This design was run with a modified .lib file in place of the original IHP SG13G2 PDK's. Gate delays, capacitances and power were changed (see the excerpt below), so these are not the results of the original IHP SG13G2. The PDK's .lef, .gds and wire RC files are unchanged.

$ cat config.mk
export PLATFORM = ihp-sg13g2
export DESIGN_NAME = vend_change_fsm_flat
export DESIGN_NICKNAME = d
export VERILOG_FILES = /design/src/rtl/vend_change_if.sv /design/src/rtl/vend_change_fsm.sv /design/src/flat_wrapper.sv
export SDC_FILE = /design/constraint.sdc
export NUM_CORES = 1
export LEC_CHECK = 0
export ABC_CLOCK_PERIOD_IN_PS = 4500
export BUFFER_PORTS_ARGS = -buffer_cell sg13g2_buf_2
export CAP_MARGIN = 30
export CELL_PAD_IN_SITES_DETAIL_PLACEMENT = 2
export CELL_PAD_IN_SITES_GLOBAL_PLACEMENT = 2
export CORE_MARGIN = 20
export CORE_UTILIZATION = 30
export DETAILED_ROUTE_END_ITERATION = 10
export HOLD_SLACK_MARGIN = 0.05
export LIB_FILES = /design/modified/sg13g2_stdcell_typ_1p20V_25C.lib
export PLACE_DENSITY_LB_ADDON = 0.1
export SLEW_MARGIN = 20
export SYNTH_ARGS = -nofsm -noshare
export SYNTH_HDL_FRONTEND = slang
export SYNTH_SLANG_ARGS = --single-unit
$ cat constraint.sdc
create_clock -name clk -period 4.5 [get_ports clk]
set_clock_uncertainty 0.05 [all_clocks]
set_input_delay 0.9 -clock clk [delete_from_list [all_inputs] [get_ports clk]]
set_output_delay 0.9 -clock clk [all_outputs]
set_load 0.01 [all_outputs]
$ cat src/rtl/vend_change_if.sv
// Coin-side and hopper-side handshake bundle for the vending controller.
// master drives coins, cancel and change_ack; slave is the controller.
interface vend_change_if #(
    parameter int AMT_W = 6,
    parameter int CNT_W = 3
);
    logic             coin_valid;
    logic [AMT_W-1:0] coin_amt;
    logic             coin_ready;
    logic             cancel;
    logic             coin_reject;
    logic             coffee;
    logic             change_valid;
    logic [AMT_W-1:0] change_amt;
    logic             change_ack;
    logic [AMT_W-1:0] credit;
    logic [CNT_W-1:0] count;
    logic             busy;

    modport master (
        output coin_valid, coin_amt, cancel, change_ack,
        input  coin_ready, coin_reject, coffee, change_valid, change_amt,
               credit, count, busy
    );

    modport slave (
        input  coin_valid, coin_amt, cancel, change_ack,
        output coin_ready, coin_reject, coffee, change_valid, change_amt,
               credit, count, busy
    );
endinterface

$ cat src/rtl/vend_change_fsm.sv
// Coffee vending controller: accumulates coin credit, vends at PRICE, pays change,
// refunds on cancel, rejects overflowing coins and counts cups (saturating).
module vend_change_fsm #(
    parameter int AMT_W      = 6,
    parameter int PRICE      = 20,
    parameter int MAX_CREDIT = 63,
    parameter int CNT_W      = 3
) (
    input logic         clk,
    input logic         rst,
    vend_change_if.slave bus
);
    typedef enum logic [1:0] {
        S_IDLE,
        S_COLLECT,
        S_VEND,
        S_CHANGE
    } state_t;

    localparam logic [AMT_W-1:0] PRICE_A = AMT_W'(PRICE);
    localparam logic [AMT_W:0]   MAX_X   = (AMT_W+1)'(MAX_CREDIT);
    localparam logic [CNT_W-1:0] CNT_MAX = '1;

    state_t           r_state, w_state_nxt;
    logic [AMT_W-1:0] r_credit, w_credit_nxt;
    logic [AMT_W-1:0] r_change_amt, w_change_amt_nxt;
    logic             r_change_valid, w_change_valid_nxt;
    logic [CNT_W-1:0] r_count, w_count_nxt;
    logic             r_coffee, w_coffee_nxt;
    logic             r_coin_reject, w_coin_reject_nxt;

    logic             w_coin_ready;
    logic             w_accept;
    logic             w_fits;
    logic [AMT_W:0]   w_sum;

    assign w_coin_ready = ((r_state == S_IDLE) || (r_state == S_COLLECT)) && (r_credit < PRICE_A);
    assign w_accept     = bus.coin_valid && w_coin_ready && (bus.coin_amt != '0);
    // One extra bit so an overflowing sum is seen rather than wrapped.
    assign w_sum        = {1'b0, r_credit} + {1'b0, bus.coin_amt};
    assign w_fits       = (w_sum <= MAX_X);

    always_comb begin
        // NOTE: every next-value signal gets a default first, so no path leaves it unassigned and no latch is inferred.
        w_state_nxt        = r_state;
        w_credit_nxt       = r_credit;
        w_change_amt_nxt   = r_change_amt;
        w_change_valid_nxt = r_change_valid;
        w_count_nxt        = r_count;
        w_coffee_nxt       = 1'b0;
        w_coin_reject_nxt  = w_accept && !w_fits;

        case (r_state)
            S_IDLE: begin
                if (w_accept && w_fits) begin
                    w_credit_nxt = w_sum[AMT_W-1:0];
                    w_state_nxt  = S_COLLECT;
                end
            end
            S_COLLECT: begin
                if (bus.cancel) begin
                    w_change_amt_nxt   = (w_accept && w_fits) ? w_sum[AMT_W-1:0] : r_credit;
                    w_change_valid_nxt = 1'b1;
                    w_credit_nxt       = '0;
                    w_state_nxt        = S_CHANGE;
                end else if (r_credit >= PRICE_A) begin
                    w_state_nxt = S_VEND;
                end else if (w_accept && w_fits) begin
                    w_credit_nxt = w_sum[AMT_W-1:0];
                end
            end
            S_VEND: begin
                w_coffee_nxt = 1'b1;
                w_credit_nxt = '0;
                if (r_count != CNT_MAX) begin
                    w_count_nxt = r_count + 1'b1;
                end
                if (r_credit > PRICE_A) begin
                    w_change_amt_nxt   = r_credit - PRICE_A;
                    w_change_valid_nxt = 1'b1;
                    w_state_nxt        = S_CHANGE;
                end else begin
                    w_state_nxt = S_IDLE;
                end
            end
            S_CHANGE: begin
                if (bus.change_ack) begin
                    w_change_amt_nxt   = '0;
                    w_change_valid_nxt = 1'b0;
                    w_state_nxt        = S_IDLE;
                end
            end
            default: w_state_nxt = S_IDLE;
        endcase
    end

    // NOTE: registers update with non-blocking assignments so every flop samples pre-edge values.
    always_ff @(posedge clk or posedge rst) begin
        if (rst) begin
            r_state        <= S_IDLE;
            r_credit       <= '0;
            r_change_amt   <= '0;
            r_change_valid <= 1'b0;
            r_count        <= '0;
            r_coffee       <= 1'b0;
            r_coin_reject  <= 1'b0;
        end else begin
            r_state        <= w_state_nxt;
            r_credit       <= w_credit_nxt;
            r_change_amt   <= w_change_amt_nxt;
            r_change_valid <= w_change_valid_nxt;
            r_count        <= w_count_nxt;
            r_coffee       <= w_coffee_nxt;
            r_coin_reject  <= w_coin_reject_nxt;
        end
    end

    assign bus.coin_ready   = w_coin_ready;
    assign bus.coin_reject  = r_coin_reject;
    assign bus.coffee       = r_coffee;
    assign bus.change_valid = r_change_valid;
    assign bus.change_amt   = r_change_amt;
    assign bus.credit       = r_credit;
    assign bus.count        = r_count;
    assign bus.busy         = (r_state == S_VEND) || (r_state == S_CHANGE);
endmodule
$ cat src/flat_wrapper.sv
// flat-port wrapper written by rule: the top's interface ports become plain ports
module vend_change_fsm_flat 
#(
    parameter int AMT_W      = 6,
    parameter int PRICE      = 20,
    parameter int MAX_CREDIT = 63,
    parameter int CNT_W      = 3
)
  (clk, rst, bus_coin_valid, bus_coin_amt, bus_cancel, bus_change_ack, bus_coin_ready, bus_coin_reject, bus_coffee, bus_change_valid, bus_change_amt, bus_credit, bus_count, bus_busy);
  vend_change_if #(.AMT_W(AMT_W), .CNT_W(CNT_W)) bus_i ();
  input logic clk;
  input logic rst;
  input wire logic [$bits(bus_i.coin_valid)-1:0] bus_coin_valid;
  input wire logic [$bits(bus_i.coin_amt)-1:0] bus_coin_amt;
  input wire logic [$bits(bus_i.cancel)-1:0] bus_cancel;
  input wire logic [$bits(bus_i.change_ack)-1:0] bus_change_ack;
  output wire logic [$bits(bus_i.coin_ready)-1:0] bus_coin_ready;
  output wire logic [$bits(bus_i.coin_reject)-1:0] bus_coin_reject;
  output wire logic [$bits(bus_i.coffee)-1:0] bus_coffee;
  output wire logic [$bits(bus_i.change_valid)-1:0] bus_change_valid;
  output wire logic [$bits(bus_i.change_amt)-1:0] bus_change_amt;
  output wire logic [$bits(bus_i.credit)-1:0] bus_credit;
  output wire logic [$bits(bus_i.count)-1:0] bus_count;
  output wire logic [$bits(bus_i.busy)-1:0] bus_busy;
  assign bus_i.coin_valid = bus_coin_valid;
  assign bus_i.coin_amt = bus_coin_amt;
  assign bus_i.cancel = bus_cancel;
  assign bus_i.change_ack = bus_change_ack;
  assign bus_coin_ready = bus_i.coin_ready;
  assign bus_coin_reject = bus_i.coin_reject;
  assign bus_coffee = bus_i.coffee;
  assign bus_change_valid = bus_i.change_valid;
  assign bus_change_amt = bus_i.change_amt;
  assign bus_credit = bus_i.credit;
  assign bus_count = bus_i.count;
  assign bus_busy = bus_i.busy;
  vend_change_fsm #(.AMT_W(AMT_W), .PRICE(PRICE), .MAX_CREDIT(MAX_CREDIT), .CNT_W(CNT_W)) u_core (.clk(clk), .rst(rst), .bus(bus_i));
endmodule
$ cat ihp-sg13g2_excerpts/config.mk
# Some lines of ihp-sg13g2/config.mk
# The design's config.mk overrides what is set with ?=.
export DONT_USE_CELLS += \
sg13g2_lgcp_1 \
sg13g2_sighold \
sg13g2_slgcp_1 \
sg13g2_dfrbp_2
export IO_PLACER_V ?= Metal2
export IO_PLACER_H ?= Metal3
export CORE_MARGIN ?= 17.5
export PLACE_DENSITY ?= 0.65
export MIN_ROUTING_LAYER    ?= Metal2
export MAX_ROUTING_LAYER    ?= Metal5
$ cat ihp-sg13g2_excerpts/tech.lef
# Some lines of ihp-sg13g2/lef/sg13g2_tech.lef
LAYER Metal1
  TYPE ROUTING ;
  DIRECTION HORIZONTAL ;
  PITCH 0.42 ;
  WIDTH 0.16 ;
END Metal1
LAYER Metal2
  TYPE ROUTING ;
  DIRECTION VERTICAL ;
  PITCH 0.48 ;
  WIDTH 0.20 ;
END Metal2
LAYER Metal3
  TYPE ROUTING ;
  DIRECTION HORIZONTAL ;
  PITCH 0.42 ;
  WIDTH 0.20 ;
END Metal3
LAYER Metal4
  TYPE ROUTING ;
  DIRECTION VERTICAL ;
  PITCH 0.48 ;
  WIDTH 0.20 ;
END Metal4
LAYER Metal5
  TYPE ROUTING ;
  DIRECTION HORIZONTAL ;
  PITCH 0.42 ;
  WIDTH 0.20 ;
END Metal5
# Some lines of ihp-sg13g2/lef/sg13g2_stdcell.lef
SITE CoreSite
  CLASS CORE ;
  SIZE 0.48 BY 3.78 ;
END CoreSite
$ cat ihp-sg13g2_excerpts/setRC.tcl
# Some lines of ihp-sg13g2/setRC.tcl
# Resistance in kohm and capacitance in pF, per um of wire. Final timing uses extracted values instead.
set_layer_rc -layer Metal2 -resistance 2.53519E-03 -capacitance 1.69121E-04
set_layer_rc -layer Metal3 -resistance 1.54329E-03 -capacitance 1.82832E-04
set_layer_rc -layer Metal4 -resistance 6.31424E-04 -capacitance 1.66454E-04
set_layer_rc -layer Metal5 -resistance 6.84051E-04 -capacitance 8.57431E-05
set_wire_rc -signal -resistance 2.07259E-03 -capacitance 1.73072E-04
set_wire_rc -clock -resistance 2.48603E-03 -capacitance 1.44812E-04
$ cat ihp-sg13g2_excerpts/modified/cells.lib
/* Modified .lib (not the original IHP SG13G2 values) */
/* Excerpt of the modified library that the flow read. Cells: for some kinds of gate, the type with
   the most total area after synthesis (run 1). Some cells of the worst setup path after layout (run
   1) are included. Some of that path's arcs have their delay table, with only the index points near
   the path's slews and loads. Where several tables fit an arc's edges, the slowest sets its delay;
   tables that set no delay on this path are left out. The other tables are samples, cut to their
   first index points. Everything else is left out. */
/* /design/modified/sg13g2_stdcell_typ_1p20V_25C.lib (modified) */
library (sg13g2_stdcell_typ_1p20V_25C) {
  delay_model : table_lookup;
  capacitive_load_unit (1,pf);
  leakage_power_unit : "1pW";
  time_unit : "1ns";
  voltage_unit : "1V";
  input_threshold_pct_fall : 50;
  input_threshold_pct_rise : 50;
  nom_voltage : 1.2;
  output_threshold_pct_fall : 50;
  output_threshold_pct_rise : 50;
  slew_lower_threshold_pct_fall : 20;
  slew_lower_threshold_pct_rise : 20;
  slew_upper_threshold_pct_fall : 80;
  slew_upper_threshold_pct_rise : 80;
  power_lut_template (POWER_7x7ds1) {
    variable_1 : input_transition_time;
    variable_2 : total_output_net_capacitance;
  }
  lu_table_template (TIMING_DELAY_7x7ds1) {
    variable_1 : input_net_transition;
    variable_2 : total_output_net_capacitance;
  }
  power_lut_template (passive_POWER_7x1ds1) {
    variable_1 : input_transition_time;
  }
  cell (sg13g2_a21o_1) {
    area : 12.7008;
    cell_leakage_power : 170.96;
    pin (X) {
      direction : "output";
      function : "((A1*A2)+B1)";
      timing () {
        related_pin : "B1";
        timing_sense : positive_unate;
        timing_type : combinational;
        when : "(A1 * !A2)";
        cell_rise (TIMING_DELAY_7x7ds1) {
          index_1 ("0.0966, 0.174, 0.3294");
          index_2 ("0.001, 0.0234");
          values ( \
            "0.136509, 0.243031", \
            "0.169874, 0.28006", \
            "0.216429, 0.33408" \
          );
        }
      }
    }
    pin (A1) {
      direction : "input";
      capacitance : 0.00320674;
      rise_capacitance : 0.00319778;
      fall_capacitance : 0.00321572;
    }
    pin (A2) {
      direction : "input";
      capacitance : 0.00331266;
      rise_capacitance : 0.00336464;
      fall_capacitance : 0.00326067;
    }
    pin (B1) {
      direction : "input";
      capacitance : 0.00310532;
      rise_capacitance : 0.00318123;
      fall_capacitance : 0.00302943;
    }
  }
  cell (sg13g2_and2_1) {
    area : 9.072;
    cell_leakage_power : 227.056;
    pin (X) {
      direction : "output";
      function : "(A*B)";
      timing () {
        related_pin : "A";
        timing_sense : positive_unate;
        timing_type : combinational;
        cell_rise (TIMING_DELAY_7x7ds1) {
          index_1 ("0.3294, 0.6408");
          index_2 ("0.001, 0.0234, 0.039");
          values ( \
            "0.304911, 0.454853, 0.543813", \
            "0.386121, 0.550878, 0.639622" \
          );
        }
      }
    }
    pin (A) {
      direction : "input";
      capacitance : 0.00244086;
      rise_capacitance : 0.0024426;
      fall_capacitance : 0.00243911;
    }
    pin (B) {
      direction : "input";
      capacitance : 0.00243468;
      rise_capacitance : 0.00248592;
      fall_capacitance : 0.00238343;
    }
  }
  cell (sg13g2_buf_1) {
    area : 7.2576;
    pin (X) {
      direction : "output";
      function : "A";
      timing () {
        related_pin : "A";
        timing_sense : positive_unate;
        timing_type : combinational;
        cell_fall (TIMING_DELAY_7x7ds1) {
          index_1 ("0.3294, 0.6408");
          index_2 ("0.0234, 0.039");
          values ( \
            "0.324964, 0.383352", \
            "0.396244, 0.454691" \
          );
        }
      }
    }
    pin (A) {
      direction : "input";
      capacitance : 0.002535;
      rise_capacitance : 0.00256786;
      fall_capacitance : 0.00250214;
    }
  }
  cell (sg13g2_buf_4) {
    area : 14.5152;
    cell_leakage_power : 303.619;
    pin (X) {
      direction : "output";
      function : "A";
    }
    pin (A) {
      direction : "input";
      capacitance : 0.00414641;
      rise_capacitance : 0.0043223;
      fall_capacitance : 0.00397052;
    }
  }
  cell (sg13g2_dfrbpq_1) {
    area : 48.9888;
    cell_leakage_power : 862.772;
    pin (Q) {
      direction : "output";
      function : "IQ";
      timing () {
        related_pin : "CLK";
        timing_sense : non_unate;
        timing_type : rising_edge;
        cell_fall (TIMING_DELAY_7x7ds1) {
          index_1 ("0.0186, 0.0966");
          index_2 ("0.0234, 0.039");
          values ( \
            "0.351318, 0.409468", \
            "0.414713, 0.473093" \
          );
        }
      }
    }
    pin (CLK) {
      direction : "input";
      capacitance : 0.00304665;
      rise_capacitance : 0.00326629;
      fall_capacitance : 0.0027904;
      internal_power () {
        rise_power (passive_POWER_7x1ds1) {
          index_1 ("0.0186, 0.0966");
          values ( \
            "0.0102735, 0.00991427" \
          );
        }
      }
    }
    pin (D) {
      direction : "input";
      capacitance : 0.00156158;
      rise_capacitance : 0.00155048;
      fall_capacitance : 0.00157269;
    }
    pin (RESET_B) {
      direction : "input";
      capacitance : 0.00559533;
      rise_capacitance : 0.00560625;
      fall_capacitance : 0.00558622;
    }
    ff (IQ,IQN) {
      clear : "RESET_B'";
      clocked_on : "CLK";
      next_state : "D";
    }
  }
  cell (sg13g2_inv_1) {
    area : 5.4432;
    cell_leakage_power : 90.0946;
    pin (Y) {
      direction : "output";
      function : "!(A)";
      timing () {
        related_pin : "A";
        timing_sense : negative_unate;
        timing_type : combinational;
        cell_rise (TIMING_DELAY_7x7ds1) {
          index_1 ("0.0186, 0.0966, 0.174");
          index_2 ("0.001, 0.0234, 0.039");
          values ( \
            "0.0222099, 0.0916887, 0.138388", \
            "0.0430201, 0.137569, 0.186129", \
            "0.053416, 0.173912, 0.228136" \
          );
        }
      }
    }
    pin (A) {
      direction : "input";
      capacitance : 0.00361299;
      rise_capacitance : 0.00367819;
      fall_capacitance : 0.00354779;
    }
  }
  cell (sg13g2_mux2_1) {
    area : 18.144;
    cell_leakage_power : 229.095;
    pin (X) {
      direction : "output";
      function : "(!S*A0)+(S*A1)";
      timing () {
        related_pin : "A0";
        timing_sense : positive_unate;
        timing_type : combinational;
        cell_rise (TIMING_DELAY_7x7ds1) {
          index_1 ("0.0186, 0.0966");
          index_2 ("0.001, 0.0234");
          values ( \
            "0.115866, 0.219437", \
            "0.16795, 0.272008" \
          );
        }
      }
    }
    pin (A0) {
      direction : "input";
      capacitance : 0.00289177;
      rise_capacitance : 0.00293593;
      fall_capacitance : 0.0028476;
    }
    pin (A1) {
      direction : "input";
      capacitance : 0.00299999;
      rise_capacitance : 0.00304398;
      fall_capacitance : 0.00295601;
    }
    pin (S) {
      direction : "input";
      capacitance : 0.00525232;
      rise_capacitance : 0.00530045;
      fall_capacitance : 0.00520419;
    }
  }
  cell (sg13g2_nand2_1) {
    area : 7.2576;
    cell_leakage_power : 121.868;
    pin (Y) {
      direction : "output";
      function : "!(A*B)";
      internal_power () {
        related_pin : "B";
        rise_power (POWER_7x7ds1) {
          index_1 ("0.0186, 0.0966");
          index_2 ("0.001, 0.0234, 0.039");
          values ( \
            "0.00166879, 0.00179501, 0.0017739", \
            "0.00153828, 0.00167855, 0.001683" \
          );
        }
      }
    }
    pin (A) {
      direction : "input";
      capacitance : 0.00366513;
      rise_capacitance : 0.0037181;
      fall_capacitance : 0.00361216;
    }
    pin (B) {
      direction : "input";
      capacitance : 0.00378221;
      rise_capacitance : 0.00393196;
      fall_capacitance : 0.00363245;
    }
  }
  cell (sg13g2_nand3_1) {
    area : 9.072;
    pin (Y) {
      direction : "output";
      function : "!(A*B*C)";
      timing () {
        related_pin : "B";
        timing_sense : negative_unate;
        timing_type : combinational;
        cell_fall (TIMING_DELAY_7x7ds1) {
          index_1 ("0.174, 0.3294, 0.6408");
          index_2 ("0.0234, 0.039");
          values ( \
            "0.453208, 0.622489", \
            "0.549178, 0.731603", \
            "0.704326, 0.915997" \
          );
        }
      }
    }
    pin (A) {
      direction : "input";
      capacitance : 0.00365731;
      rise_capacitance : 0.00370299;
      fall_capacitance : 0.00361163;
    }
    pin (B) {
      direction : "input";
      capacitance : 0.00382205;
      rise_capacitance : 0.00395594;
      fall_capacitance : 0.00368817;
    }
    pin (C) {
      direction : "input";
      capacitance : 0.00378355;
      rise_capacitance : 0.00393732;
      fall_capacitance : 0.00362977;
    }
  }
  cell (sg13g2_nor4_1) {
    area : 10.8864;
    cell_leakage_power : 88.788;
    pin (Y) {
      direction : "output";
      function : "!(A+B+C+D)";
      timing () {
        related_pin : "C";
        timing_sense : negative_unate;
        timing_type : combinational;
        cell_rise (TIMING_DELAY_7x7ds1) {
          index_1 ("0.0966, 0.174, 0.3294");
          index_2 ("0.001, 0.0234");
          values ( \
            "0.172624, 0.55435", \
            "0.196737, 0.589113", \
            "0.231833, 0.659225" \
          );
        }
      }
    }
    pin (A) {
      direction : "input";
      capacitance : 0.00310622;
      rise_capacitance : 0.0030705;
      fall_capacitance : 0.00314193;
    }
    pin (B) {
      direction : "input";
      capacitance : 0.00312312;
      rise_capacitance : 0.00311362;
      fall_capacitance : 0.0031326;
    }
    pin (C) {
      direction : "input";
      capacitance : 0.00309122;
      rise_capacitance : 0.00310562;
      fall_capacitance : 0.00307682;
    }
    pin (D) {
      direction : "input";
      capacitance : 0.00294589;
      rise_capacitance : 0.00304144;
      fall_capacitance : 0.00285036;
    }
  }
  cell (sg13g2_o21ai_1) {
    area : 9.072;
    cell_leakage_power : 113.976;
    pin (Y) {
      direction : "output";
      function : "!((A1+A2)*B1)";
      timing () {
        related_pin : "A1";
        timing_sense : negative_unate;
        timing_type : combinational;
        cell_rise (TIMING_DELAY_7x7ds1) {
          index_1 ("0.0966, 0.174, 0.3294");
          index_2 ("0.001, 0.0234");
          values ( \
            "0.174487, 0.468539", \
            "0.208408, 0.51929", \
            "0.256529, 0.612173" \
          );
        }
      }
      internal_power () {
        related_pin : "B1";
        rise_power (POWER_7x7ds1) {
          index_1 ("0.0186, 0.0966, 0.174");
          index_2 ("0.001, 0.0234");
          values ( \
            "0.00184697, 0.00240706", \
            "0.00167971, 0.00214965", \
            "0.00184142, 0.00199189" \
          );
        }
      }
    }
    pin (A1) {
      direction : "input";
      capacitance : 0.00377614;
      rise_capacitance : 0.00387988;
      fall_capacitance : 0.00367239;
    }
    pin (A2) {
      direction : "input";
      capacitance : 0.00374147;
      rise_capacitance : 0.00395084;
      fall_capacitance : 0.0035321;
    }
    pin (B1) {
      direction : "input";
      capacitance : 0.00359479;
      rise_capacitance : 0.00369557;
      fall_capacitance : 0.003494;
    }
  }
  cell (sg13g2_or2_1) {
    area : 9.072;
    cell_leakage_power : 134.427;
    pin (X) {
      direction : "output";
      function : "(A+B)";
      timing () {
        related_pin : "A";
        timing_sense : positive_unate;
        timing_type : combinational;
        cell_fall (TIMING_DELAY_7x7ds1) {
          index_1 ("0.174, 0.3294");
          index_2 ("0.0234, 0.039, 0.0648");
          values ( \
            "0.251698, 0.295302, 0.364928", \
            "0.291486, 0.335743, 0.405728" \
          );
        }
      }
    }
    pin (A) {
      direction : "input";
      capacitance : 0.00278969;
      rise_capacitance : 0.00277901;
      fall_capacitance : 0.00280035;
    }
    pin (B) {
      direction : "input";
      capacitance : 0.00259575;
      rise_capacitance : 0.00265432;
      fall_capacitance : 0.00253716;
    }
  }
  cell (sg13g2_xnor2_1) {
    area : 14.5152;
    cell_leakage_power : 294.098;
    pin (Y) {
      direction : "output";
      function : "!(A^B)";
      timing () {
        related_pin : "A";
        timing_sense : non_unate;
        timing_type : combinational;
        cell_rise (TIMING_DELAY_7x7ds1) {
          index_1 ("0.0186, 0.0966, 0.174");
          index_2 ("0.001, 0.0234");
          values ( \
            "0.103897, 0.356053", \
            "0.156501, 0.417494", \
            "0.18918, 0.470561" \
          );
        }
      }
    }
    pin (A) {
      direction : "input";
      capacitance : 0.00590288;
      rise_capacitance : 0.00593773;
      fall_capacitance : 0.00586803;
    }
    pin (B) {
      direction : "input";
      capacitance : 0.00534273;
      rise_capacitance : 0.00536509;
      fall_capacitance : 0.00532036;
    }
  }
}
Results with the modified .lib:
# Word-level counts from Yosys, hierarchy flattened
# Cells that the tools add are included.
# W data, S select, Z words.
dict set report word_totals {
  regBits 20
  input_bits 11
  output_inout_bits 20
}
dict set report classes {
  addsub 3
  magnitude_cmp 4
  n_eq_ne 10
  n_mux 19
  reduce_logical 16
}
# cell n
set op_table {}
lappend op_table {{$mux W6} 6}
lappend op_table {{$pmux W6 S3} 2}
lappend op_table {{$mux W2} 5}
lappend op_table {{$ne A3 B3 Y1 const B} 3}
lappend op_table {{$pmux W2 S4} 1}
lappend op_table {{$add A6 B6 Y7} 1}
lappend op_table {{$le A7 B6 Y1 const B} 1}
lappend op_table {{$ge A6 B5 Y1 const B} 1}
lappend op_table {{$gt A6 B5 Y1 const B} 1}
lappend op_table {{$lt A6 B5 Y1 const B} 1}
lappend op_table {{$ne A2 B2 Y1 const B} 3}
lappend op_table {{$reduce_bool A3 Y1} 2}
lappend op_table {{$reduce_bool A6 Y1} 1}
lappend op_table {{$sub A6 B5 Y6 const B} 1}
lappend op_table {{$logic_and A1 B1 Y1} 5}
lappend op_table {{$eq A2 B2 Y1 const B} 2}
lappend op_table {{$mux W1} 4}
lappend op_table {{$reduce_and A2 Y1} 2}
lappend op_table {{$reduce_and A4 Y1} 1}
lappend op_table {{$add A3 B1 Y3 const B} 1}
lappend op_table {{$pmux W1 S3} 1}
lappend op_table {{$reduce_and A3 Y1} 1}
lappend op_table {{$eq A2 B1 Y1 const B} 1}
lappend op_table {{$logic_not A2 Y1} 1}
lappend op_table {{other kinds (3)} 4}

# Longest topological paths before layout
# Gate-level depths: netlist (run 1).
dict set report depth {
  word_depth 10
  mapped_depth 9
}

# Least setup slack after synthesis (run 1)
# OpenSTA, ideal clock, no wires.
dict set report synth_timing {
  path_kind {input port to flip-flop}
  start {input bus_coin_amt[0]}
  end {register u_core.r_credit[4] (netlist: u_core.bus.credit[4])}
  setup_ns 0.211
  arrival_time_ns 2.622
  required_ns 4.239
  setup_slack_ns 1.618
  stages 8
  path_buffers 1
  cell_sequence {nand2_1 -> a221oi_1 -> nor4_1 -> nor3_2 -> or2_1 -> buf_1 -> nor4_1 -> a21o_1}
}
dict set report synth_via {
  elab_chain_len 7
  word_cells_on_any_way 9
  cone_classes {add/sub (1); order compare (1); mux (4); reduce/logical (3)}
}
# item line_no
set synth_rtl {}
lappend synth_rtl {{start: declaration} flat_wrapper.sv:14} ;# input wire logic [$bits(bus_i.coin_amt)-1:0] bus_coin_amt;
lappend synth_rtl {{$add A6 B6 Y7 or $reduce_bool A6 Y1 (tied branches)} {vend_change_fsm.sv:40, vend_change_fsm.sv:38}}
lappend synth_rtl {{$le A7 B6 Y1 or $logic_and A1 B1 Y1 (tied branches)} {vend_change_fsm.sv:41, vend_change_fsm.sv:38}}
lappend synth_rtl {{$logic_and A1 B1 Y1} {vend_change_fsm.sv:55, vend_change_fsm.sv:68}}
lappend synth_rtl {{$mux W6 *} {vend_change_fsm.sv:55, vend_change_fsm.sv:68}}
lappend synth_rtl {{$mux W6} vend_change_fsm.sv:66} ;# end else if (r_credit >= PRICE_A) begin
lappend synth_rtl {{$mux W6} vend_change_fsm.sv:61} ;# if (bus.cancel) begin
lappend synth_rtl {{$pmux W6 S3 *} vend_change_fsm.sv:53} ;# case (r_state)
lappend synth_rtl {{end signal: assignment} vend_change_fsm.sv:109} ;# r_credit <= w_credit_nxt;
lappend synth_rtl {{end: declaration} vend_change_fsm.sv:25} ;# logic [AMT_W-1:0] r_credit, w_credit_nxt;
# Every way passes the cells marked *; elsewhere a longest branch is shown, timed or not. The select of a mux whose other input is x is not followed.
# A chain may end at the register's enable or synchronous reset.

# Final worst setup path (run 1)
dict set report layout_timing {
  start {register u_core.r_credit[3] (netlist: u_core.bus.credit[3])}
  end {register u_core.r_credit[3] (netlist: u_core.bus.credit[3])}
}
dict set report layout_via {
  elab_chain_len 9
  word_cells_on_any_way 14
  cone_classes {add/sub (1); order compare (3); eq/ne (1); mux (4); reduce/logical (5)}
}
# item
set layout_rtl {}
lappend layout_rtl {{branches (longest 9 deep; another with $add A6 B6 Y7)}}
# Parallel ways; which one is timed is not known. The select of a mux whose other input is x is not followed.

# Use of the excerpt's cells after synthesis (run 1)
# cell n total_area_um2
set synth_cells_by_type {}
lappend synth_cells_by_type {dfrbpq_1 20 979.8}
lappend synth_cells_by_type {o21ai_1 20 181.4}
lappend synth_cells_by_type {nand2_1 17 123.4}
lappend synth_cells_by_type {a21o_1 8 101.6}
lappend synth_cells_by_type {nor4_1 7 76.2}
lappend synth_cells_by_type {xnor2_1 5 72.6}
lappend synth_cells_by_type {and2_1 7 63.5}
lappend synth_cells_by_type {nand3_1 7 63.5}
lappend synth_cells_by_type {inv_1 11 59.9}
lappend synth_cells_by_type {buf_4 4 58.1}
lappend synth_cells_by_type {mux2_1 2 36.3}
lappend synth_cells_by_type {or2_1 4 36.3}
lappend synth_cells_by_type {buf_1 2 14.5}
lappend synth_cells_by_type {{other types (13)} 52 562.4}
lappend synth_cells_by_type {{all cells} 166 2429.4}

# Cell delays on the worst setup path of the routed design (run 1)
# Extracted parasitics: loads include the wires, and delays are computed at the effective capacitance, not at the whole load.
dict set report layout_path_start {
  path_kind {flip-flop to flip-flop}
  launch_clock_arrival_ns 0.3430
}
# cell arc edge_in_out input_wire_delay_ns input_slew_ns fanout output_load_pF cell_delay_ns
set layout_path_arcs {}
lappend layout_path_arcs {dfrbpq_1 CLK->Q rise->fall 0.0000 0.0694 7 0.0333 0.4296}
lappend layout_path_arcs {o21ai_1 A1->Y fall->rise 0.0001 0.1805 4 0.0206 0.4836}
lappend layout_path_arcs {and2_1 A->X rise->rise 0.0001 0.4349 4 0.0209 0.4701}
lappend layout_path_arcs {nand3_1 B->Y rise->fall 0.0003 0.2067 4 0.0246 0.4869}
lappend layout_path_arcs {buf_1 A->X fall->fall 0.0002 0.4110 8 0.0352 0.3874}
lappend layout_path_arcs {or2_1 A->X fall->fall 0.0004 0.1963 6 0.0347 0.2886}
lappend layout_path_arcs {nor4_1 C->Y fall->rise 0.0003 0.1447 1 0.0044 0.2457}
lappend layout_path_arcs {a21o_1 B1->X rise->rise 0.0000 0.2513 1 0.0047 0.2119}
dict set report layout_path_end {
  arrival_time_ns 3.3484
  required_ns 4.5917
  setup_slack_ns 1.2434
}

Results with the modified .lib:
==> report_table.html, run 1 <==
<table>
<tr><th>Metric</th><th>Value</th></tr>
<tr><th colspan="2">Placed design</th></tr>
<tr><td>Number of port buffers</td><td>30</td></tr>
<tr><td>RePlAce Congestion</td><td>0.504</td></tr>
<tr><td>Half-perimeter wire length after detailed placement</td><td>~5100 um</td></tr>
<tr><th colspan="2">Cells and area</th></tr>
<tr><td>Total number of nets in the final design</td><td>217</td></tr>
<tr><td>Fraction of final layout cells with drive strength greater than 1</td><td>0.196</td></tr>
<tr><td>Fill count</td><td>566</td></tr>
<tr><td>Area added between synthesis and finish</td><td>13.7%</td></tr>
<tr><td>Total inserted antenna cells</td><td>0</td></tr>
<tr><td>Most frequent standard cell in the layout excluding fill and tap cells</td><td>sg13g2_buf_2</td></tr>
<tr><td>Top library cells by usage in the layout, fill and taps aside</td><td>sg13g2_buf_2 (31), sg13g2_o21ai_1 (20), sg13g2_dfrbpq_1 (20)</td></tr>
<tr><th colspan="2">Setup path</th></tr>
<tr><td>Crit path buffers/inverters</td><td>1</td></tr>
<tr><td>Type of the setup path with the least slack</td><td>reg -&gt; reg</td></tr>
<tr><td>Dominant delay contributor by cell family on the critical path</td><td>simple AND/OR/NAND/NOR gates</td></tr>
<tr><td>Crit end category</td><td>register</td></tr>
<tr><td>CP Launch Type</td><td>register</td></tr>
<tr><td>Cell-by-cell listing of the critical path</td><td>o21ai_1 -&gt; and2_1 -&gt; nand3_1 -&gt; buf_1 -&gt; or2_1 -&gt; nor4_1 -&gt; a21o_1</td></tr>
<tr><td>Worst path slowest cell</td><td>sg13g2_nand3_1</td></tr>
<tr><td>Data arrival, critical path</td><td>3.35 ns</td></tr>
<tr><td>Maximum fanout along the worst path</td><td>8</td></tr>
<tr><td>Data required time of the critical path</td><td>roughly 4.6 ns</td></tr>
<tr><td>Delay contributed by the slowest stage of the critical path</td><td>0.49 ns</td></tr>
<tr><th colspan="2">Timing</th></tr>
<tr><td>Peak clock frequency supported by timing</td><td>307 MHz</td></tr>
<tr><td>Fin crit period</td><td>3.26 ns</td></tr>
<tr><td>Final count of hold timing violations</td><td>0</td></tr>
<tr><td>Final Slew Violations</td><td>0</td></tr>
<tr><td>Tightest Pin Transition</td><td>0.715 ns</td></tr>
<tr><td>Fin Setup TNS</td><td>0 ns</td></tr>
<tr><td>Setup Viol. Count Final</td><td>0</td></tr>
<tr><td>Relative slew slack</td><td>0.715</td></tr>
<tr><td>Final Cycle Share</td><td>0.724</td></tr>
<tr><td>Max-fanout violation count</td><td>0</td></tr>
<tr><td>RSZ-0062 raised after global routing</td><td>false</td></tr>
<tr><th colspan="2">Drt</th></tr>
<tr><td>Post-route Metal2 wirelength</td><td>3330 um</td></tr>
<tr><td>Wire length on Metal4</td><td>182 um</td></tr>
<tr><td>Total wire length after detailed routing</td><td>a little over 6000 um</td></tr>
<tr><td>Detailed Routing Iterations Pass 1</td><td>4</td></tr>
<tr><td>Detail Route Antenna Nets</td><td>0</td></tr>
<tr><td>Wire per inst</td><td>30.4 um</td></tr>
<tr><td>Via-per-instance ratio</td><td>6.54</td></tr>
<tr><td>Iteration-0 DRC count of the detailed router</td><td>57</td></tr>
<tr><td>Amount of wire on Metal3 after detailed routing</td><td>2670 um</td></tr>
<tr><td>Via total after detailed routing</td><td>roughly 1300</td></tr>
<tr><td>Remaining DRCs</td><td>0</td></tr>
<tr><th colspan="2">Clocking</th></tr>
<tr><td>Number of cells upsized or downsized after cts</td><td>0</td></tr>
<tr><td>Clock buffer count from CTS</td><td>5</td></tr>
<tr><td>Clock insertion delay at the later pin of the skew report</td><td>0.35 ns</td></tr>
<tr><td>Clock tree from TritonCTS</td><td>built</td></tr>
<tr><td>H-tree depth</td><td>2</td></tr>
<tr><td>Clock-pin slew on the worst setup and hold paths</td><td>roughly 0.080 ns</td></tr>
<tr><td>Number of sinks driven by the clock tree</td><td>20</td></tr>
<tr><td>Clock tree buffer depth</td><td>2</td></tr>
<tr><td>Number of setup buffers added after CTS</td><td>0</td></tr>
<tr><td>Post-CTS Hold Fix Bufs</td><td>0</td></tr>
<tr><td>Root buffer cell</td><td>sg13g2_buf_4</td></tr>
<tr><th colspan="2">Synth</th></tr>
<tr><td>Post-Syn Area</td><td>around 0.0024 mm^2</td></tr>
<tr><td>Fraction of the yosys area taken by sequential cells</td><td>0.403</td></tr>
<tr><td>Number of distinct library cells after synthesis</td><td>26</td></tr>
<tr><td>Synth Instances</td><td>166</td></tr>
<tr><td>Post-Syn Nets</td><td>177</td></tr>
<tr><td>Number of warnings printed during yosys synthesis</td><td>1</td></tr>
<tr><td>Avg Synthesized Cell Area</td><td>around 15 um^2</td></tr>
<tr><td>Number of register bits inferred by synthesis</td><td>20</td></tr>
<tr><th colspan="2">Floorplan</th></tr>
<tr><td>Die Footprint</td><td>0.0169 mm^2</td></tr>
<tr><td>Core area</td><td>0.00780 mm^2</td></tr>
<tr><td>Initial Utilization</td><td>0.311</td></tr>
<tr><td>N_taps</td><td>0</td></tr>
<tr><td>FP Rows</td><td>23</td></tr>
<tr><td>Die boundary height</td><td>130 um</td></tr>
<tr><td>Number of I/O pins</td><td>31</td></tr>
<tr><td>Die Width</td><td>130 um</td></tr>
<tr><th colspan="2">GRT</th></tr>
<tr><td>Vias in the first global route</td><td>1423</td></tr>
<tr><td>Global-route wire length before repair</td><td>9840 um</td></tr>
<tr><td>Number of antenna violations at the first check in global routing</td><td>0</td></tr>
<tr><td>Largest net degree at the start of global routing</td><td>9</td></tr>
<tr><td>GRT overflow</td><td>0</td></tr>
<tr><td>Aggregate global-route resource usage</td><td>0.0525</td></tr>
<tr><th colspan="2">Run</th></tr>
<tr><td>Max-capacitance violation count</td><td>0</td></tr>
<tr><th colspan="2">Hold path</th></tr>
<tr><td>Tightest Hold Check Type</td><td>reg -&gt; reg</td></tr>
<tr><th colspan="2">Power and ir drop</th></tr>
<tr><td>LEAKAGE</td><td>281 nW</td></tr>
<tr><td>Total chip power</td><td>0.808 mW</td></tr>
<tr><td>Pwr Density</td><td>~300 mW/mm^2</td></tr>
<tr><td>Maximum ir drop on the vdd rail</td><td>0.00159 V</td></tr>
<tr><th colspan="2">Outcome</th></tr>
<tr><td>Run status</td><td>complete, no violations</td></tr>
</table>
## Yosys cell counts
master | number | area (um^2)
sg13g2_nor3_2 | 4 | 65.3
sg13g2_a22oi_1 | 2 | 21.7
sg13g2_nand3b_1 | 3 | 38.1
sg13g2_a221oi_1 | 5 | 72.6
sg13g2_buf_4 | 4 | 58.1
sg13g2_and3_1 | 2 | 25.4
sg13g2_xor2_1 | 3 | 43.5
sg13g2_o21ai_1 | 20 | 181
sg13g2_or4_1 | 1 | 14.5
sg13g2_mux2_1 | 2 | 36.3
sg13g2_buf_2 | 3 | 27.2
sg13g2_and2_1 | 7 | 63.5
sg13g2_or3_1 | 1 | 12.7
sg13g2_dfrbpq_1 | 20 | 980
sg13g2_nand2_1 | 17 | 123
sg13g2_a21oi_1 | 8 | 72.6
sg13g2_xnor2_1 | 5 | 72.6
sg13g2_nor4_1 | 7 | 76.2
sg13g2_nor3_1 | 7 | 63.5
sg13g2_nand3_1 | 7 | 63.5
sg13g2_buf_1 | 2 | 14.5
sg13g2_or2_1 | 4 | 36.3
sg13g2_nand2b_1 | 6 | 54.4
sg13g2_a21o_1 | 8 | 102
sg13g2_inv_1 | 11 | 59.9
sg13g2_nor2_1 | 7 | 50.8
## report_power, final
group,internal [mW],switching [mW]
clock network,0.0383,0.0435
logic,0.151,0.231
registers,0.303,0.0409
## worst min-delay path, delay by kind of cell, from the launching register on
| family | cells | cell delay, ns |
|---|---|---|
| buffers and inverters | 1 | 0.05 |
| AOI/OAI and AO/OA | 1 | 0.10 |
| DFF | 1 | 0.34 |
## layer usage
metal | GRT usage | vias up | part of all wire
Metal1 | - | 679 | -
Metal2 | 0.138 | 621 | 0.54
Metal3 | 0.0786 | 32 | 0.43
Metal4 | 0.00194 | 3 | 0.029
Metal5 | 0 | - | 0.0023
## kinds of logic after synthesis
group,share of synthesized area
AND/OR/NAND/NOR,0.283
AO/OA/AOI/OAI,0.185
flip-flops,0.403
buffers and inverters,0.0657
XOR/XNOR,0.0478
multiplexers,0.0149
## state kept, by name (all words and copies together), names as in the netlist
name	cells
u_core.bus.change_amt	6
u_core.bus.coffee	1
u_core.bus.change_valid	1
u_core.bus.coin_reject	1
u_core.r_state	2
u_core.bus.credit	6
u_core.bus.count	3
## path summary, 6_finish.rpt
| kind | from | cells past startpoint | slack (ns) | to |
|---|---|---|---|---|
| min reg2reg | u_core.bus.change_valid | 2 | 0.49 | u_core.bus.change_valid |
| min in group asynchronous | rst | 2 | 1.04 | u_core.bus.credit[2] |
| min | u_core.bus.change_valid | 2 | 0.49 | u_core.bus.change_valid |
| max | u_core.bus.credit[3] | 7 | 1.24 | u_core.bus.credit[3] |
| max in group asynchronous | rst | 4 | 2.37 | u_core.bus.count[2] |
| max reg2reg | u_core.bus.credit[3] | 7 | 1.24 | u_core.bus.credit[3] |
## cell type report
class | instances | area (um^2) | share of cell area
inverters | 11 | 59.9 | 0.0217
flip-flops and latches | 20 | 980 | 0.355
clock buffers | 5 | 72.6 | 0.0263
multi-input cells | 126 | 1290 | 0.467
repair buffers | 42 | 361 | 0.131
## stage by stage
step	instance area (um^2)	setup slack (ns)	util	std cells	hold WS, ns
after global routing	2760	0.960	0.354	204	0.552
after detailed placement	2690	0.954	0.345	199	0.465
after CTS	2760	1.24	0.354	204	0.506
after global placement	2690	1.05	0.345	199	0.444
after floorplan	2430	1.62	-	166	0.465
final	2760	1.24	0.354	204	0.494
Note: power is estimated with default switching activity, not from simulation.
==> run 2, diff against run 1 <==
--- a/config.mk
+++ b/config.mk
@@ -5,7 +5,7 @@
 export SDC_FILE = /design/constraint.sdc
 export NUM_CORES = 1
 export LEC_CHECK = 0
-export ABC_CLOCK_PERIOD_IN_PS = 4500
+export ABC_CLOCK_PERIOD_IN_PS = 3100
 export BUFFER_PORTS_ARGS = -buffer_cell sg13g2_buf_2
 export CAP_MARGIN = 30
 export CELL_PAD_IN_SITES_DETAIL_PLACEMENT = 2
==> constraint.sdc (replaced) <==
create_clock -name clk -period 3.1 [get_ports clk]
set_clock_uncertainty 0.05 [all_clocks]
set_input_delay 0.62 -clock clk [delete_from_list [all_inputs] [get_ports clk]]
set_output_delay 0.62 -clock clk [all_outputs]
set_load 0.01 [all_outputs]
Results with the modified .lib:
==> report_table.html, run 2 (synthesis results as in run 1) <==
<table>
<tr><th>Metric</th><th>Value</th></tr>
<tr><th colspan="2">Setup path</th></tr>
<tr><td>Cell-by-cell listing of the critical path</td><td>buf_1 -&gt; buf_1 -&gt; nand3_1 -&gt; nand3_1 -&gt; nor4_2 -&gt; nor3_2 -&gt; buf_2 -&gt; or2_1 -&gt; nor4_1 -&gt; a21o_1</td></tr>
<tr><td>CP Launch Type</td><td>register</td></tr>
<tr><td>Maximum fanout along the worst path</td><td>6</td></tr>
<tr><td>Crit end category</td><td>register</td></tr>
<tr><td>Type of the setup path with the least slack</td><td>reg -&gt; reg</td></tr>
<tr><td>Delay contributed by the slowest stage of the critical path</td><td>roughly 0.34 ns</td></tr>
<tr><td>Worst path slowest cell</td><td>sg13g2_dfrbpq_1</td></tr>
<tr><td>Data arrival, critical path</td><td>a little under 3 ns</td></tr>
<tr><td>Data required time of the critical path</td><td>between 3 and 4 ns</td></tr>
<tr><th colspan="2">Power and ir drop</th></tr>
<tr><td>Total chip power</td><td>1.21 mW</td></tr>
<tr><td>LEAKAGE</td><td>272 nW</td></tr>
<tr><td>Maximum ir drop on the vdd rail</td><td>0.00178 V</td></tr>
<tr><td>Pwr Density</td><td>419 mW/mm^2</td></tr>
<tr><th colspan="2">Placed design</th></tr>
<tr><td>RePlAce Congestion</td><td>0.504</td></tr>
<tr><td>Half-perimeter wire length after detailed placement</td><td>5280 um</td></tr>
<tr><td>Placement Cell Area</td><td>approximately 0.0028 mm^2</td></tr>
<tr><td>Number of instances in the placed design</td><td>210</td></tr>
<tr><td>Number of port buffers</td><td>30</td></tr>
<tr><th colspan="2">Floorplan</th></tr>
<tr><td>FP Rows</td><td>23</td></tr>
<tr><td>Die boundary height</td><td>approximately 130 um</td></tr>
<tr><td>N_taps</td><td>0</td></tr>
<tr><td>Number of I/O pins</td><td>31</td></tr>
<tr><td>Die Footprint</td><td>between 0.015 and 0.02 mm^2</td></tr>
<tr><td>Die Width</td><td>130 um</td></tr>
<tr><td>Core area</td><td>0.00780 mm^2</td></tr>
<tr><td>Initial Utilization</td><td>0.311</td></tr>
<tr><th colspan="2">Timing</th></tr>
<tr><td>Min Hold Slack</td><td>0.489 ns</td></tr>
<tr><td>Max-fanout violation count</td><td>0</td></tr>
<tr><td>Final count of hold timing violations</td><td>0</td></tr>
<tr><td>Fin crit period</td><td>roughly 2.8 ns</td></tr>
<tr><td>Final Cycle Share</td><td>0.901</td></tr>
<tr><td>Peak clock frequency supported by timing</td><td>358 MHz</td></tr>
<tr><td>Final Slew Violations</td><td>0</td></tr>
<tr><td>Setup Viol. Count Final</td><td>0</td></tr>
<tr><td>Relative slew slack</td><td>0.776</td></tr>
<tr><td>Tightest Pin Transition</td><td>between 0.5 and 0.6 ns</td></tr>
<tr><th colspan="2">Cells and area</th></tr>
<tr><td>Utilization after layout</td><td>0.371</td></tr>
<tr><td>Fin cells</td><td>219</td></tr>
<tr><td>Post-Layout Inst Area</td><td>0.00289 mm^2</td></tr>
<tr><td>Total inserted antenna cells</td><td>0</td></tr>
<tr><td>Top library cells by usage in the layout, fill and taps aside</td><td>sg13g2_buf_2 (35), sg13g2_buf_1 (22), sg13g2_o21ai_1 (20), sg13g2_dfrbpq_1 (20), sg13g2_nand2_1 (16)</td></tr>
<tr><td>Most frequent standard cell in the layout excluding fill and tap cells</td><td>sg13g2_buf_2</td></tr>
<tr><td>Area added between synthesis and finish</td><td>19.1%</td></tr>
<tr><td>Total number of nets in the final design</td><td>232</td></tr>
<tr><td>Fraction of final layout cells with drive strength greater than 1</td><td>0.210</td></tr>
<tr><th colspan="2">Drt</th></tr>
<tr><td>Detailed Routing Iterations Pass 1</td><td>4</td></tr>
<tr><td>Via total after detailed routing</td><td>approximately 1400</td></tr>
<tr><td>Total wire length after detailed routing</td><td>about 6400 um</td></tr>
<tr><td>Via-per-instance ratio</td><td>6.20</td></tr>
<tr><td>Remaining DRCs</td><td>0</td></tr>
<tr><td>Iteration-0 DRC count of the detailed router</td><td>84</td></tr>
<tr><td>Detail Route Antenna Nets</td><td>0</td></tr>
<tr><td>Wire per inst</td><td>29.0 um</td></tr>
<tr><th colspan="2">Clocking</th></tr>
<tr><td>Clock-pin slew on the worst setup and hold paths</td><td>around 0.070 ns</td></tr>
<tr><td>Root buffer cell</td><td>sg13g2_buf_4</td></tr>
<tr><td>Clock insertion delay at the later pin of the skew report</td><td>around 0.36 ns</td></tr>
<tr><td>Number of sinks driven by the clock tree</td><td>20</td></tr>
<tr><td>Clock tree from TritonCTS</td><td>built</td></tr>
<tr><td>Clock tree buffer depth</td><td>2</td></tr>
<tr><td>H-tree depth</td><td>2</td></tr>
<tr><td>Clock buffer count from CTS</td><td>5</td></tr>
<tr><th colspan="2">GRT</th></tr>
<tr><td>GRT overflow</td><td>0</td></tr>
<tr><td>Global-route wire length before repair</td><td>10200 um</td></tr>
<tr><td>Vias in the first global route</td><td>1495</td></tr>
<tr><td>Largest net degree at the start of global routing</td><td>9</td></tr>
<tr><td>Aggregate global-route resource usage</td><td>0.0537</td></tr>
<tr><td>Number of antenna violations at the first check in global routing</td><td>0</td></tr>
<tr><th colspan="2">Outcome</th></tr>
<tr><td>Run status</td><td>complete, no violations</td></tr>
<tr><th colspan="2">Run</th></tr>
<tr><td>Max-capacitance violation count</td><td>0</td></tr>
<tr><th colspan="2">Hold path</th></tr>
<tr><td>Tightest Hold Check Type</td><td>reg -&gt; reg</td></tr>
</table>
==> run 2: cell types whose count changed in the layout (fill, tap and decap cells not counted) <==
| cell | before | now |
|---|---|---|
| sg13g2_nand2_1 | 17 | 16 |
| sg13g2_nand2_2 | 0 | 1 |
| sg13g2_buf_2 | 31 | 35 |
| sg13g2_nor4_1 | 7 | 6 |
| sg13g2_nor4_2 | 0 | 1 |
| sg13g2_buf_1 | 11 | 22 |
==> run 2: power by group <==
group          internal [mW]  switching [mW]  total (mW)
Clock                 0.0554          0.0613       0.117
Sequential             0.440          0.0429       0.482
Combinational          0.242           0.371       0.613
Total                  0.737           0.475        1.21
==> run 2: cell type report <==
class                           instances  area [um^2]
Fill cell                             582         4910
Multi-Input combinational cell        126         1300
Sequential cell                        20          980
Timing Repair Buffer                   57          477
Clock buffer                            5         72.6
Inverter                               11         59.9
==> run 2: repair_timing <==
action	CTS	global route
hold endpoints to repair	0	0
endpoints found under the setup margin	0	9
hold buffers	0	0
resized for setup	0	3
setup buffers	0	4
==> run 2: worst max-delay path: cells and delay by family, from the launching register on <==
family	cells	cell delay (ns)
AOI/OAI and AO/OA	1	0.22
DFF	1	0.34
buffers and inverters	3	0.66
and+or+nand+nor	6	1.31
==> run 2: layer usage <==
metal,routed length [um],GRT usage,vias up
Metal5,0,0,-
Metal3,2640,0.0769,10
Metal4,40,0,0
Metal2,3680,0.147,637
Metal1,-,-,710
==> run 2: final timing paths <==
check	startpoint	end	slack, ns	cells past startpoint
setup / recovery	u_core.bus.credit[2]	u_core.bus.credit[4]	0.31	10
hold / removal	u_core.bus.change_valid	u_core.bus.change_valid	0.49	2
setup reg to reg	u_core.bus.credit[2]	u_core.bus.credit[4]	0.31	10
hold reg to reg	u_core.bus.change_valid	u_core.bus.change_valid	0.49	2
max in group asynchronous	rst	u_core.bus.credit[0]	1.54	4
min in group asynchronous	rst	u_core.bus.credit[3]	0.67	2
==> run 2: metrics by stage <==
stage | TNS, ns | worst slack, ns
after floorplan | 0 | 0.498
after global placement | 0 | 0.0858
after detailed placement | -0.0532 | -0.0405
after CTS | 0 | 0.0633
after global routing | -0.0190 | -0.0190
final | 0 | 0.307
